`src/rtl/fifo_pkg.sv`:
```
// Shared helpers for the async FIFO pointer blocks.
// Functions work on zero-extended values, so any width up to MAX_W fits.
package fifo_pkg;

  localparam int MAX_W = 32;

  function automatic logic [MAX_W-1:0] bin2gray(
    input logic [MAX_W-1:0] b
  );
    return b ^ (b >> 1);
  endfunction

  function automatic logic [MAX_W-1:0] gray2bin(
    input logic [MAX_W-1:0] g
  );
    logic [MAX_W-1:0] b;
    b = g;
    for (int i = 1; i < MAX_W; i++) begin
      b = b ^ (g >> i);
    end
    return b;
  endfunction

  // Full when the two top Gray bits differ and the rest match.
  function automatic logic full_match(
    input logic [MAX_W-1:0] wg,
    input logic [MAX_W-1:0] rg,
    input int unsigned      w
  );
    return wg == (rg ^ (32'd3 << (w - 2)));
  endfunction

endpackage

```
`src/rtl/sync_2ff.sv`:
```
// Two-flop synchroniser for Gray-coded pointers.
// Synchronous active-high reset.
module sync_2ff #(
  parameter int W = 6
) (
  input  logic         i_clk,
  input  logic         i_rst,
  input  logic [W-1:0] i_d,
  output logic [W-1:0] o_q
);

  logic [W-1:0] r_q1;
  logic [W-1:0] r_q2;

  always_ff @(posedge i_clk) begin
    if (i_rst) begin
      r_q1 <= '0;
      r_q2 <= '0;
    end else begin
      r_q1 <= i_d;
      r_q2 <= r_q1;
    end
  end

  assign o_q = r_q2;

endmodule

```
`src/rtl/fifo_wptr_full.sv`:
```
// Write-side pointer, full/almost-full, level and overflow
// for the dual-clock FIFO, all in the w_clk domain.
module fifo_wptr_full
  import fifo_pkg::*;
#(
  parameter int ADDRESS_SIZE       = 5,
  parameter int ALMOST_FULL_MARGIN = 4
) (
  input  logic                    w_clk,
  input  logic                    w_rst,
  input  logic                    w_en,
  input  logic [ADDRESS_SIZE:0]   r_ptr_gray,
  output logic [ADDRESS_SIZE-1:0] w_adrs,
  output logic [ADDRESS_SIZE:0]   w_ptr_gray,
  output logic                    w_accept,
  output logic                    full,
  output logic                    almost_full,
  output logic [ADDRESS_SIZE:0]   w_level,
  output logic                    overflow
);

  localparam int PW = ADDRESS_SIZE + 1;
  localparam int D  = 1 << ADDRESS_SIZE;

  typedef logic [PW-1:0] ptr_t;

  localparam ptr_t AF_TH = ptr_t'(D - ALMOST_FULL_MARGIN);

  ptr_t r_wbin;
  ptr_t r_wgray;
  ptr_t w_rq2;
  ptr_t w_rbin_s;
  ptr_t w_wbin_next;
  ptr_t w_wgray_next;
  ptr_t w_level_next;
  logic w_push;
  logic w_full_next;

  sync_2ff #(
    .W (PW)
  ) u_rsync (
    .i_clk (w_clk),
    .i_rst (w_rst),
    .i_d   (r_ptr_gray),
    .o_q   (w_rq2)
  );

  assign w_push       = w_en & ~full;
  assign w_wbin_next  = r_wbin + {{ADDRESS_SIZE{1'b0}}, w_push};
  assign w_wgray_next = ptr_t'(bin2gray(MAX_W'(w_wbin_next)));
  assign w_rbin_s     = ptr_t'(gray2bin(MAX_W'(w_rq2)));
  assign w_level_next = w_wbin_next - w_rbin_s;
  assign w_full_next  = full_match(MAX_W'(w_wgray_next),
                                   MAX_W'(w_rq2), PW);

  always_ff @(posedge w_clk) begin
    if (w_rst) begin
      r_wbin      <= '0;
      r_wgray     <= '0;
      full        <= 1'b0;
      almost_full <= 1'b0;
      w_level     <= '0;
      overflow    <= 1'b0;
    end else begin
      r_wbin      <= w_wbin_next;
      r_wgray     <= w_wgray_next;
      full        <= w_full_next;
      almost_full <= (w_level_next >= AF_TH);
      w_level     <= w_level_next;
      overflow    <= overflow | (w_en & full);
    end
  end

  assign w_adrs     = r_wbin[ADDRESS_SIZE-1:0];
  assign w_ptr_gray = r_wgray;
  assign w_accept   = w_push;

endmodule

```
`config.mk`:
```
export PLATFORM = asap7
export DESIGN_NAME = fifo_wptr_full
export DESIGN_NICKNAME = d
export VERILOG_FILES = /design/src/rtl/fifo_pkg.sv /design/src/rtl/sync_2ff.sv /design/src/rtl/fifo_wptr_full.sv
export SDC_FILE = /design/constraint.sdc
export NUM_CORES = 1
export LEC_CHECK = 0
export BUFFER_PORTS_ARGS = -buffer_cell BUFx4_ASAP7_75t_R
export CORE_MARGIN = 0.75
export CORE_UTILIZATION = 32
export CORNER = TC
export CTS_BUF_LIST = BUFx8_ASAP7_75t_R
export DETAILED_ROUTE_END_ITERATION = 7
export PLACE_DENSITY = 0.5
export SYNTH_ARGS = -nofsm -noshare
export SYNTH_HDL_FRONTEND = slang
export SYNTH_SLANG_ARGS = --single-unit
```
`constraint.sdc`:
```
# times in ps, capacitances in fF
create_clock -name w_clk -period 410 [get_ports w_clk]
set_input_delay 41 -clock w_clk [delete_from_list [all_inputs] [get_ports w_clk]]
set_output_delay 41 -clock w_clk [all_outputs]
set_load 0.5 [all_outputs]
```
# Word-level counts from Yosys, hierarchy flattened
# Cells that the tools add are included.
[totals]
reg_bits = 33
[classes]
bitwise_logic = 11
addsub = 2
order_cmp = 1
eq_ne = 1
[ops]
columns = ["op", "count"]
rows = [
  ["6-bit by 5-bit bitwise XOR with 6-bit output", 2],
  ["6-bit by 1-bit adder with 6-bit output", 1],
  ["6-bit == test", 1],
  ["6-bit by 5-bit >= comparator with 1-bit output (second input constant)", 1],
  ["6-bit subtractor", 1],
  ["6-bit by 1-bit bitwise XOR with 6-bit output", 1],
  ["6-bit by 2-bit bitwise XOR with 6-bit output", 1],
  ["6-bit by 3-bit bitwise XOR with 6-bit output", 1],
  ["6-bit by 4-bit bitwise XOR with 6-bit output", 1],
  ["1-bit bitwise AND", 2],
  ["2-bit NOT", 1],
  ["1-bit NOT", 1],
  ["1-bit OR", 1],
]

# Logic depth before layout (Yosys ltp)
# Gate-level depths: netlist (run 1).
[depth]
ltp_word = 7
ltp_mapped = 13
depth_no_buf = 11

# By module
# Synthesis (run 1) repeated with hierarchy kept, for this count alone.
[unflattened]
hier_cells = 181
area_unflattened_um2 = 25.282
[by_module_without_submodules]
columns = ["mod", "area_each_um2", "cells_each", "seq_area_each_um2", "instances"]
rows = [
  ["fifo_wptr_full", 19.712, 149, 5.832, 1],
  ["sync_2ff", 5.570, 32, 3.499, 1],
]

# Worst setup path after synthesis (run 1)
# Ideal clock, no wire load.
[synth_timing]
path_kind = "flip-flop to flip-flop"
start = "reg u_rsync.r_q2[5] (netlist: u_rsync.o_q[5])"
end = "reg almost_full"
setup_slack_ps = -52.0
t_arrival_ps = 442.8
setup_time_ps = 19.3
period_less_slack_ps = 462.0
path_buffers = 1
required_ps = 390.7
path_stages_with_launch = 13
cell_sequence = "DFFHQNx1 XNOR2x2 XNOR2x1 XNOR2x2 XNOR2x1 OR2x2 BUFx6f FAx1 OA211x2 AO21x1 AO221x1 XNOR2x1 AO211x2"
[synth_between]
elab_chain_cells = 7
[synth_lines]
columns = ["element", "line_no", "text"]
rows = [
  ["from (decl)", "sync_2ff.sv:13", "logic [W-1:0] r_q2;"],
  ["from (signal assigned)", "sync_2ff.sv:21", "r_q2 <= r_q1;"],
  ["6-bit by 5-bit bitwise XOR with 6-bit output", "fifo_pkg.sv:19", "b = b ^ (g >> i);"],
  ["6-bit by 4-bit bitwise XOR with 6-bit output", "fifo_pkg.sv:19", ""],
  ["6-bit by 3-bit bitwise XOR with 6-bit output", "fifo_pkg.sv:19", ""],
  ["6-bit by 2-bit bitwise XOR with 6-bit output", "fifo_pkg.sv:19", ""],
  ["6-bit by 1-bit bitwise XOR with 6-bit output (*)", "fifo_pkg.sv:19", ""],
  ["6-bit subtractor (*)", "fifo_wptr_full.sv:52", "assign w_level_next = w_wbin_next - w_rbin_s;"],
  ["6-bit by 5-bit >= comparator with 1-bit output (*)", "fifo_wptr_full.sv:68", "almost_full <= (w_level_next >= AF_TH);"],
  ["to (signal assigned)", "fifo_wptr_full.sv:68", ""],
  ["to (decl)", "fifo_wptr_full.sv:17", "output logic almost_full,"],
]
# Every way passes the cells marked *; elsewhere a longest branch is shown, timed or not.
# A chain may end at the register's enable or synchronous reset.

# Final worst setup path (run 1)
[layout_timing]
start = "reg u_rsync.r_q2[3] (netlist: u_rsync.o_q[3])"
end = "reg almost_full"
[layout_between]
elab_chain_cells = 7
[layout_lines]
columns = ["element", "line_no"]
rows = [
  ["6-bit by 5-bit bitwise XOR with 6-bit output", "fifo_pkg.sv:19"],
  ["6-bit by 4-bit bitwise XOR with 6-bit output", "fifo_pkg.sv:19"],
  ["6-bit by 3-bit bitwise XOR with 6-bit output (*)", "fifo_pkg.sv:19"],
  ["6-bit by 2-bit bitwise XOR with 6-bit output (*)", "fifo_pkg.sv:19"],
  ["6-bit by 1-bit bitwise XOR with 6-bit output (*)", "fifo_pkg.sv:19"],
  ["6-bit subtractor (*)", "fifo_wptr_full.sv:52"],
  ["6-bit by 5-bit >= comparator with 1-bit output (*)", "fifo_wptr_full.sv:68"],
]
# Marks and branches as above.

==> out/results.md, run 1 <==
| Item | Value |
|---|---|
| Post-detail-place hpwl | 308 um |
| Required time at the endpoint of the critical path | 445 ps |
| Aggregate global routing overflow | 0 |
| Largest cells by area after synthesis | DFFHQNx1_ASAP7_75t_R (38%), XNOR2x2_ASAP7_75t_R (12%), NOR2x1_ASAP7_75t_R (6.8%) |
| Initial core utilization | 0.325 |
| Wire length of the first global-routing pass | 653 um |
| P_sw | 0.0654 mW |
| Clock buffer count from CTS | 5 |
| Cell types with the highest counts after synthesis | DFFHQNx1_ASAP7_75t_R (32), INVx1_ASAP7_75t_R (23), NOR2x1_ASAP7_75t_R (19) |
| Netlist area before placement | 24.6 sq um |
| Switching Fraction | 0.251 |
| Setup crit start kind | flop |
| Worst-Skew Late Latency | 47 ps |
| Final GP Congestion | 0.560 |
| Largest net degree at the start of global routing | 20 |
| Finished Layout Cells | 284 |
| Most repeated cell in the gate-level netlist after synthesis | DFFHQNx1_ASAP7_75t_R |
| Fraction of the yosys area taken by sequential cells | 0.380 |
| Number of gates resized after CTS | 0 |
| Count of final hold-check violations | 0 |
| Clock-pin slew reported for the worst setup and hold paths after clock tree synthesis | 15 ps |
| Detail Route Antenna Nets | 0 |
| Kind of path behind the tightest hold check | in2reg |
| Gate count of the mapped netlist | 176 |
| Area growth from synthesis to layout | 26.4% |
| Transition time at the pin with the least slew margin | 100 ps |
| Critical path capture point type | flop |
| Hold buffer count at CTS | 0 |
| Worst Path Class, Setup | reg2reg |
| Routed via count divided by cell count | 5.16 |
| Max-slew headroom | 0.688 |
| Shortest clock period the worst path allows after layout | 401 ps |
| Max-cap viol count | 0 |
| Number of iterations in the first detailed-routing pass | 2 |
| Htree depth | 2 |
| Cell chosen for the clock root | BUFx8_ASAP7_75t_R |
| Largest clock skew in the final design | 2.17 ps |
| Row count | 32 |
| Proportion of power drawn by combinational gates | 0.267 |
| Proportion of layout cells with a drive suffix above 1 | 0.477 |
| Total number of vias | 1466 |
| Fin crit share | 0.979 |
| Placeable core region | 75.6 sq um |
| Number of synthesis warnings | 1 |
| Cell internal pwr | 0.195 mW |
| Maximum achievable frequency | 2490 MHz |
| Cells after DPL | 271 |
| Post-CTS setup buffer count | 0 |
| Max clock buf depth | 2 |
| Residual DRC | 0 |
| Total global-route track usage | 0.0528 |
| CTS tree | done |
| Register share of total power | 0.408 |
| Total number of clock tree sinks | 32 |
| Worst EP arrival | 437 ps |
| Net count after synthesis | 186 |
| Average footprint of a synthesized cell | 0.140 sq um |
| Number of DRC markers after the initial detailed-route iteration | 29 |
| NumNets Final | 229 |
| Number of buffers inserted by port buffering | 29 |
| Number of ports placed on the die boundary | 30 |
| Most frequently used flop master after synthesis | DFFHQNx1_ASAP7_75t_R |
| Count of pins over their slew limit | 0 |
| Register bit total from synthesis | 32 |
| Async SR Flop Fraction | 0 |
| Worst-path maximum fanout | 6 |
| DR WL/cell | 1.44 um |
| Status | finished clean |
| Peak supply drop | 1.87 mV |
| Setup TNS | 0 ps |
| Detailed Route WL | 409 um |
| Total power density per cell area | 8400 nW/um^2 |
| Width of the chip | 10.3 um |
| Via count of the first global-routing pass | 1403 |
| Final setup violating endpoints | 0 |
| Cell type contributing the most total cell area after synthesis | DFFHQNx1_ASAP7_75t_R |
| Filler Cells Inserted | 399 |
| Ant diodes | 0 |
| P_leak | 28.3 nW |
| Area of the die | 105 sq um |
| Clock share of power | 0.325 |
| Number of different library cells in the post-synthesis netlist | 35 |
| Area share of the leading cell type in the synthesized netlist | 0.380 |
| Die height | 10.3 um |
cell usage in the layout, fill, tap and decap left out, drive strengths merged, types with 3 or more instances in the layout:
| cell | instances |
|---|---|
| OA211 | 4 |
| DFFHQN | 32 |
| AND3 | 6 |
| OA21 | 3 |
| OR3 | 4 |
| NOR2 | 19 |
| XNOR2 | 26 |
| BUF | 49 |
| INV | 28 |
| AO21 | 5 |
| OR2 | 4 |
| AND2 | 14 |
| NAND2 | 4 |
cell families (layout without fill, tap and decap cells):
| logic type | after synthesis | after routing | share of synthesized area |
|---|---|---|---|
| simple gates | 59 | 59 | 0.227 |
| buf+inv | 33 | 77 | 0.0790 |
| flops | 32 | 32 | 0.380 |
| xor+xnor | 28 | 28 | 0.188 |
| compound gates | 22 | 22 | 0.113 |
| fa+ha+maj | 2 | 2 | 0.0137 |
registers in the layout (all words and copies together) (netlist names):
register and cells:
u_rsync.r_q1 6, w_level 6, w_ptr_gray 6, overflow 1, almost_full 1, r_wbin 5
u_rsync.o_q 6, full 1
cell type report:
type | count | area [sq um] | share of cell area
clock buffers | 6 | 1.05 | 0.0338
clock inverters | 2 | 0.117 | 0.00376
inverters | 26 | 1.21 | 0.0390
multi-input cells | 111 | 13.3 | 0.428
flip-flops and latches | 32 | 9.33 | 0.301
well taps | 64 | 1.87 | 0.0601
repair buffers | 43 | 4.18 | 0.135
worst paths after layout:
path | from | to | slack [ps] | cells after the start
setup reg to reg | u_rsync.o_q[3] | almost_full | 9 | 12
hold / removal | r_ptr_gray[0] | u_rsync.r_q1[0] | 20 | 2
hold reg to reg | u_rsync.r_q1[2] | u_rsync.o_q[2] | 49 | 1
setup / recovery | u_rsync.o_q[3] | almost_full | 9 | 12
power by group through the flow:
stage,sequential (mW),clock [mW],combinational (mW)
after floorplan,0.109,0,0.0495
after global placement,0.109,0,0.0670
after detailed placement,0.109,0,0.0671
after CTS,0.107,0.0866,0.0671
after global routing,0.107,0.0896,0.0732
final,0.106,0.0847,0.0696
worst max-delay path: stages, from the launching register on:
cell,delay [ps]
DFFHQNx1_ASAP7_75t_R,55
XNOR2x2_ASAP7_75t_R,36
XNOR2x1_ASAP7_75t_R,25
XNOR2x2_ASAP7_75t_R,41
XNOR2x1_ASAP7_75t_R,23
OR2x2_ASAP7_75t_R,29
FAx1_ASAP7_75t_R,23
BUFx3_ASAP7_75t_R,30
OA211x2_ASAP7_75t_R,28
AO21x1_ASAP7_75t_R,15
AO221x1_ASAP7_75t_R,31
XNOR2x1_ASAP7_75t_R,25
AO211x2_ASAP7_75t_R,28
per-stage QoR:
step                      hold WS [ps]   util  power (mW)  area [sq um]  worst slack (ps)
after global placement            49.0  0.389       0.176          29.4              5.66
final                             20.2  0.411       0.261          31.0              8.70
after global routing              18.0  0.411       0.270          31.0             -1.64
after CTS                         19.8  0.405       0.260          30.6              3.17
after floorplan                   47.0      -       0.159          24.6             -49.8
after detailed placement          49.1  0.389       0.176          29.4            -0.234
per-layer routing:
layer  wire [um]  global-route usage
M7             0                   0
M6             0                   0
M5            11              0.0195
M4            25              0.0215
M3           209               0.107
M2           163               0.109
(Power assumes the default switching activity.)
==> run 2: changes to the inputs <==
--- a/config.mk
+++ b/config.mk
@@ -5,7 +5,9 @@
 export SDC_FILE = /design/constraint.sdc
 export NUM_CORES = 1
 export LEC_CHECK = 0
+export ABC_AREA = 1
 export BUFFER_PORTS_ARGS = -buffer_cell BUFx4_ASAP7_75t_R
+export CORE_ASPECT_RATIO = 1.4
 export CORE_MARGIN = 0.75
 export CORE_UTILIZATION = 32
 export CORNER = TC
==> out/results.md, run 2 <==
| Item | Value | Delta |
|---|---|---|
| Status | finished clean |  |
| Count of final hold-check violations | 0 | unchanged |
| Worst Reg2Reg Path Length in Cells | 13 | +1 |
| Register bit total from synthesis | 32 | unchanged |
| Startpoint of the worst setup timing path | u_rsync.o_q[4] |  |
| Cell chosen for the clock root | BUFx8_ASAP7_75t_R |  |
| Hold buffer count at CTS | 0 | unchanged |
| Residual DRC | 0 | unchanged |
| RSZ-0062 raised after global routing | no |  |
| Slowest cell on the critical path | DFFHQNx1_ASAP7_75t_R |  |
| Aggregate global routing overflow | 0 | unchanged |
| List of cells traversed by the critical path | XOR2x2 > NAND2x1 > AOI21x1 > OAI21x1 > NAND3x2 > FAx1 > AOI21x1 > OAI21x1 > INVx1 > NAND2x1 > AOI21x1 > OAI21x1 > OAI21x1 |  |
| Cells after DPL | 285 | +5.2% |
| Clock buffer count from CTS | 5 | unchanged |
| Finished layout cell area | 30.6 sq um | -1.3% |
| Ant diodes | 0 | unchanged |
| Routed M4 length | 20 um | -20% |
| Fraction of the yosys area taken by sequential cells | 0.381 | +0.000678 |
| Transition time at the pin with the least slew margin | 117 ps | +16.5 ps |
| Most frequent cells in the layout | INVx1_ASAP7_75t_R (32), DFFHQNx1_ASAP7_75t_R (32), BUFx4_ASAP7_75t_R (29) |  |
| Detail Route Antenna Nets | 0 | unchanged |
| Max-slew headroom | 0.636 | -0.0517 |
| Shortest clock period the worst path allows after layout | 362 ps | -39.7 ps |
| Area growth from synthesis to layout | 25.0% |  |
| Largest stage delay, worst path | 62 ps | +7 ps |
| Number of synthesis warnings | 1 | unchanged |
| Detail Route M3 WL | 193 um | -7.7% |
| Via count of the first global-routing pass | 1423 | +1.4% |
| Cell types with the highest counts after synthesis | DFFHQNx1_ASAP7_75t_R (32), INVx1_ASAP7_75t_R (32), NOR2x1_ASAP7_75t_R (21) |  |
| Net count after synthesis | 193 | +3.8% |
| Bufs and invs on worst path | 1 | unchanged |
| Width of the chip | 8.90 um | -13% |
| Number of different library cells in the post-synthesis netlist | 22 | -37% |
| Placeable core region | 75.3 sq um | -0.31% |
| Gate count of the mapped netlist | 183 | +4.0% |
| Proportion of layout cells with a drive suffix above 1 | 0.415 | -0.0625 |
| Number of gates resized after CTS | 0 | unchanged |
| NumNets Final | 226 | -1.3% |
| Post-detail-place hpwl | 294 um | -4.6% |
| Kind of path behind the tightest hold check | in2reg |  |
| DR WL/cell | 1.21 um | -16% |
| Cell type contributing the most total cell area after synthesis | DFFHQNx1_ASAP7_75t_R |  |
| Required time at the endpoint of the critical path | 444 ps | -2 ps |
| Total global-route track usage | 0.0480 | -0.00481 |
| Max clock buf depth | 2 | unchanged |
| CTS tree | done |  |
| Final GP Congestion | 0.510 | -9.0% |
| Average footprint of a synthesized cell | 0.134 sq um | -4.0% |
| Critical path capture point type | flop |  |
| Count of pins over their slew limit | 0 | unchanged |
| Final worst hold slack | 21.7 ps | +1.47 ps |
| Maximum achievable frequency | 2770 MHz | +11% |
| Startpoint of the most critical register-to-register path | u_rsync.o_q[4] |  |
| Delay-heaviest family, CP | compound AO/OA/AOI/OAI gates |  |
| Htree depth | 2 | unchanged |
| Endpoint of the most critical register-to-register path | almost_full |  |
| Post-route M2 wirelength | 126 um | -23% |
| Fin crit share | 0.882 | -0.0969 |
| Number of ports placed on the die boundary | 30 | unchanged |
| WP depth | 13 | +1 |
| Number of iterations in the first detailed-routing pass | 2 | unchanged |
| Number of DRC markers after the initial detailed-route iteration | 7 | -76% |
| Row count | 38 | +19% |
| Die height | 11.9 um | +16% |
| Number of buffers inserted by port buffering | 29 | unchanged |
| Total design power | 0.248 mW | -4.8% |
| Area share of the leading cell type in the synthesized netlist | 0.381 | +0.000678 |
| Area of the die | 105 sq um | +0.20% |
| Post-CTS setup buffer count | 0 | unchanged |
| Largest cells by area after synthesis | DFFHQNx1_ASAP7_75t_R (38%), XOR2x2_ASAP7_75t_R (9.8%), NOR2x1_ASAP7_75t_R (7.5%) |  |
| Total power density per cell area | 8100 nW/um^2 | -3.6% |
| Total number of clock tree sinks | 32 | unchanged |
| Clock-pin slew reported for the worst setup and hold paths after clock tree synthesis | 14 ps | about the same |
| Detailed Route WL | 355 um | -13% |
| Area occupied by registers | 9.33 sq um | unchanged |
| Final setup violating endpoints | 0 | unchanged |
| Async SR Flop Fraction | 0 | unchanged |
| Finished Layout Cells | 293 | +3.2% |
| Cell with the most instances on the worst path | OAI21x1_ASAP7_75t_R |  |
| Routed via count divided by cell count | 4.68 | -9.4% |
| Wire length of the first global-routing pass | 600 um | -8.1% |
| Capture point of the worst path | almost_full |  |
| Filler Cells Inserted | 397 | -0.50% |
| Max-cap viol count | 0 | unchanged |
| Total number of vias | 1370 | -6.5% |
| Worst-Skew Late Latency | 47 ps | about the same |
| Worst-path maximum fanout | 6 | unchanged |
| Worst Path Class, Setup | reg2reg |  |
| Most frequently used flop master after synthesis | DFFHQNx1_ASAP7_75t_R |  |
| Netlist area before placement | 24.5 sq um | -0.18% |
| Largest clock skew in the final design | 2.17 ps | +0.00212 ps |
| Placed cell area | 29.5 sq um | about the same |
| Setup crit start kind | flop |  |
| P_leak | 26.7 nW | -5.6% |
| Number of instances on the worst hold path | 2 | unchanged |
| Worst R2R Setup Slack | 48 ps | +40 ps |
| Largest net degree at the start of global routing | 18 | -10% |
| Worst EP arrival | 395 ps | -42 ps |
| Setup TNS | 0 ps | unchanged |
| Total area of multi-input combinational cells | 13.4 sq um | +1.2% |
| Initial core utilization | 0.325 | +0.000425 |
| Peak supply drop | 1.61 mV | -14% |
==> run 2: through the flow <==
step                      utilization  worst slack [ps]
after global placement          0.391              48.9
after floorplan                     -              61.3
after global routing            0.407              30.8
after CTS                       0.407              45.2
after detailed placement        0.391              41.5
final                           0.407              48.4
==> run 2: power breakdown <==
group	leakage, nW	switching [mW]	internal, mW
clock	1.53	0.0332	0.0507
combinational	18.0	0.0304	0.0295
sequential	7.18	0.00281	0.102
total	26.7	0.0664	0.182
==> run 2: worst min path at each step <==
stage                      endpoint  slack [ps]       startpoint
global route        u_rsync.r_q1[2]          20    r_ptr_gray[2]
global placement     u_rsync.o_q[2]          49  u_rsync.r_q1[2]
finish              u_rsync.r_q1[4]          22    r_ptr_gray[4]
CTS                 u_rsync.r_q1[4]          21    r_ptr_gray[4]
floorplan           u_rsync.r_q1[0]          48    r_ptr_gray[0]
detailed placement   u_rsync.o_q[0]          49  u_rsync.r_q1[0]
==> run 2: worst register-to-register path, stage by stage (launching register included) <==
cell                  delay, ps
DFFHQNx1_ASAP7_75t_R         62
XOR2x2_ASAP7_75t_R           55
NAND2x1_ASAP7_75t_R          20
AOI21x1_ASAP7_75t_R          25
OAI21x1_ASAP7_75t_R          22
NAND3x2_ASAP7_75t_R          28
FAx1_ASAP7_75t_R             31
AOI21x1_ASAP7_75t_R          23
OAI21x1_ASAP7_75t_R          15
INVx1_ASAP7_75t_R            13
NAND2x1_ASAP7_75t_R          14
AOI21x1_ASAP7_75t_R          16
OAI21x1_ASAP7_75t_R          15
OAI21x1_ASAP7_75t_R           9
==> run 2: cells by family after synthesis <==
group / after synthesis / synth area share
xor+xnor: 19 / 0.124
buf+inv: 37 / 0.0708
simple gates: 67 / 0.290
flops: 32 / 0.381
fa+ha+maj: 2 / 0.0137
compound gates: 26 / 0.120
==> run 2: cell type report <==
class,count,area share
clock inverters,2,0.00381
multi-input cells,114,0.439
flip-flops and latches,32,0.305
repair buffers,29,0.0966
inverters,34,0.0495
well taps,76,0.0723
clock buffers,6,0.0343
==> run 2: metal layers <==
layer | global-route usage | part of all wire | up-vias
M7 | 0 | 0 | -
M6 | 0 | 0 | 0
M5 | 0.0246 | 0.039 | 0
M4 | 0.0195 | 0.056 | 20
M3 | 0.104 | 0.54 | 45
M2 | 0.0861 | 0.35 | 698
M1 | - | - | 607
==> run 3: changes to the inputs <==
--- a/config.mk
+++ b/config.mk
@@ -13,7 +13,7 @@
 export CORNER = TC
 export CTS_BUF_LIST = BUFx8_ASAP7_75t_R
 export DETAILED_ROUTE_END_ITERATION = 7
-export PLACE_DENSITY = 0.5
+export PLACE_DENSITY = 0.51
 export SYNTH_ARGS = -nofsm -noshare
 export SYNTH_HDL_FRONTEND = slang
 export SYNTH_SLANG_ARGS = --single-unit
==> out/results.md, run 3 (synthesis gave the netlist of run 2 again) <==
| Item | Value | Delta |
|---|---|---|
| Area growth from synthesis to layout | 24.9% | about the same |
| Required time at the endpoint of the critical path | 444 ps | about the same |
| Leading cell type in the layout, fill and taps excluded | INVx1_ASAP7_75t_R |  |
| Transition time at the pin with the least slew margin | 115 ps | -1.77 ps |
| Post-route setup slack | 49.4 ps | +0.989 ps |
| Uppermost metal layer occupied by signal nets | M5 |  |
| Worst-path maximum fanout | 6 | unchanged |
| Final GP Congestion | 0.510 | about the same |
| Post-route M2 wirelength | 125 um | -0.79% |
| Final worst hold slack | 22.2 ps | +0.462 ps |
| Filler Cells Inserted | 411 | +3.5% |
| Count of final hold-check violations | 0 | unchanged |
| Clock buffer count from CTS | 5 | unchanged |
| Detail Route M3 WL | 186 um | -3.6% |
| Width of the chip | 8.90 um | unchanged |
| CTS tree | done |  |
| Aggregate global routing overflow | 0 | unchanged |
| P_leak | 26.7 nW | -0.19% |
| Largest clock skew in the final design | 1.83 ps | -0.339 ps |
| Post-CTS setup buffer count | 0 | unchanged |
| Total number of vias | 1369 | -0.073% |
| Ant diodes | 0 | unchanged |
| Cells after DPL | 285 | unchanged |
| Residual DRC | 0 | unchanged |
| Setup crit start kind | flop |  |
| Area of the die | 105 sq um | unchanged |
| Kind of path behind the tightest hold check | in2reg |  |
| Initial core utilization | 0.325 | unchanged |
| Via count of the first global-routing pass | 1393 | -2.1% |
| Count of pins over their slew limit | 0 | unchanged |
| Max-slew headroom | 0.641 | +0.00552 |
| Number of buffers inserted by port buffering | 29 | unchanged |
| Max-cap viol count | 0 | unchanged |
| Placeable core region | 75.3 sq um | unchanged |
| Total global-route track usage | 0.0477 | -0.000261 |
| DP Worst Slack | 41.9 ps | +0.355 ps |
| NumNets Final | 226 | unchanged |
| Total number of clock tree sinks | 32 | unchanged |
| Worst Path Class, Setup | reg2reg |  |
| Status | finished clean |  |
| Setup TNS | 0 ps | unchanged |
| Number of DRC markers after the initial detailed-route iteration | 12 | +5 |
| Final setup violating endpoints | 0 | unchanged |
| Post-detail-place hpwl | 290 um | -1.1% |
| RSZ-0062 raised after global routing | no |  |
| Htree depth | 2 | unchanged |
| Finished Layout Cells | 293 | unchanged |
| Cell chosen for the clock root | BUFx8_ASAP7_75t_R |  |
| Critical path capture point type | flop |  |
| Number of gates resized after CTS | 0 | unchanged |
| Number of iterations in the first detailed-routing pass | 2 | unchanged |
| Number of ports placed on the die boundary | 30 | unchanged |
| Hold buffer count at CTS | 0 | unchanged |
| Row count | 38 | unchanged |
| DR WL/cell | 1.17 um | -3.4% |
| Shortest clock period the worst path allows after layout | 361 ps | -0.989 ps |
| Fin crit share | 0.879 | -0.00241 |
| Max clock buf depth | 2 | unchanged |
| Worst EP arrival | 394 ps | about the same |
| Worst-Skew Late Latency | 47 ps | about the same |
| Most frequent cells in the layout | INVx1_ASAP7_75t_R (34), DFFHQNx1_ASAP7_75t_R (32), BUFx4_ASAP7_75t_R (29) |  |
| Die height | 11.9 um | unchanged |
| Proportion of layout cells with a drive suffix above 1 | 0.406 | -0.00922 |
| Detailed Route WL | 343 um | -3.4% |
| Routed via count divided by cell count | 4.67 | about the same |
| Maximum achievable frequency | 2770 MHz | +0.27% |
| Total power density per cell area | 8030 nW/um^2 | -0.93% |
| Routed M4 length | 17 um | -15% |
| Worst R2R Setup Slack | 49 ps | about the same |
| Detail Route Antenna Nets | 0 | unchanged |
| Largest net degree at the start of global routing | 18 | unchanged |
| Clock-pin slew reported for the worst setup and hold paths after clock tree synthesis | 14 ps | about the same |
| Peak supply drop | 1.45 mV | -9.8% |
| Wire length of the first global-routing pass | 606 um | +1.0% |
run 3: worst paths after layout:
path | startpoint | endpoint | cells after the start
worst max-delay path | u_rsync.o_q[4] | almost_full | 13
worst min-delay path | r_ptr_gray[4] | u_rsync.r_q1[4] | 2
worst max register to register | u_rsync.o_q[4] | almost_full | 13
worst min register to register | u_rsync.r_q1[3] | u_rsync.o_q[3] | 1
run 3: area by class of cell:
class,count,area [sq um],share of cell area
multi-input combinational,114,13.4,0.439
sequential,32,9.33,0.305
timing repair buffer,29,2.96,0.0967
tap,76,2.22,0.0724
inverter,34,1.52,0.0495
clock buffer,6,1.05,0.0343
clock inverter,2,0.0875,0.00286
run 3: per-stage QoR:
stage	util	area [sq um]	power, mW
floorplan	-	24.5	0.154
global placement	0.391	29.5	0.168
detailed placement	0.391	29.5	0.168
CTS	0.406	30.6	0.249
global route	0.406	30.6	0.256
finish	0.406	30.6	0.246
run 3: power breakdown:
part	internal, mW	switching (mW)
Combinational	0.0295	0.0305
Sequential	0.102	0.00276
Clock	0.0503	0.0308
Total	0.181	0.0641
run 3: layer usage:
layer	vias to the layer above	global-route usage
M4	18	0.0175
M5	0	0.0229
M7	-	0
M1	607	-
M3	46	0.103
M2	698	0.0892
M6	0	0
run 3: critical path, stage by stage (launching register included):
cell                  delay (ps)
DFFHQNx1_ASAP7_75t_R          62
XOR2x2_ASAP7_75t_R            55
NAND2x1_ASAP7_75t_R           19
AOI21x1_ASAP7_75t_R           25
OAI21x1_ASAP7_75t_R           22
NAND3x2_ASAP7_75t_R           27
FAx1_ASAP7_75t_R              31
AOI21x1_ASAP7_75t_R           22
OAI21x1_ASAP7_75t_R           16
INVx1_ASAP7_75t_R             13
NAND2x1_ASAP7_75t_R           13
AOI21x1_ASAP7_75t_R           16
OAI21x1_ASAP7_75t_R           15
OAI21x1_ASAP7_75t_R            9
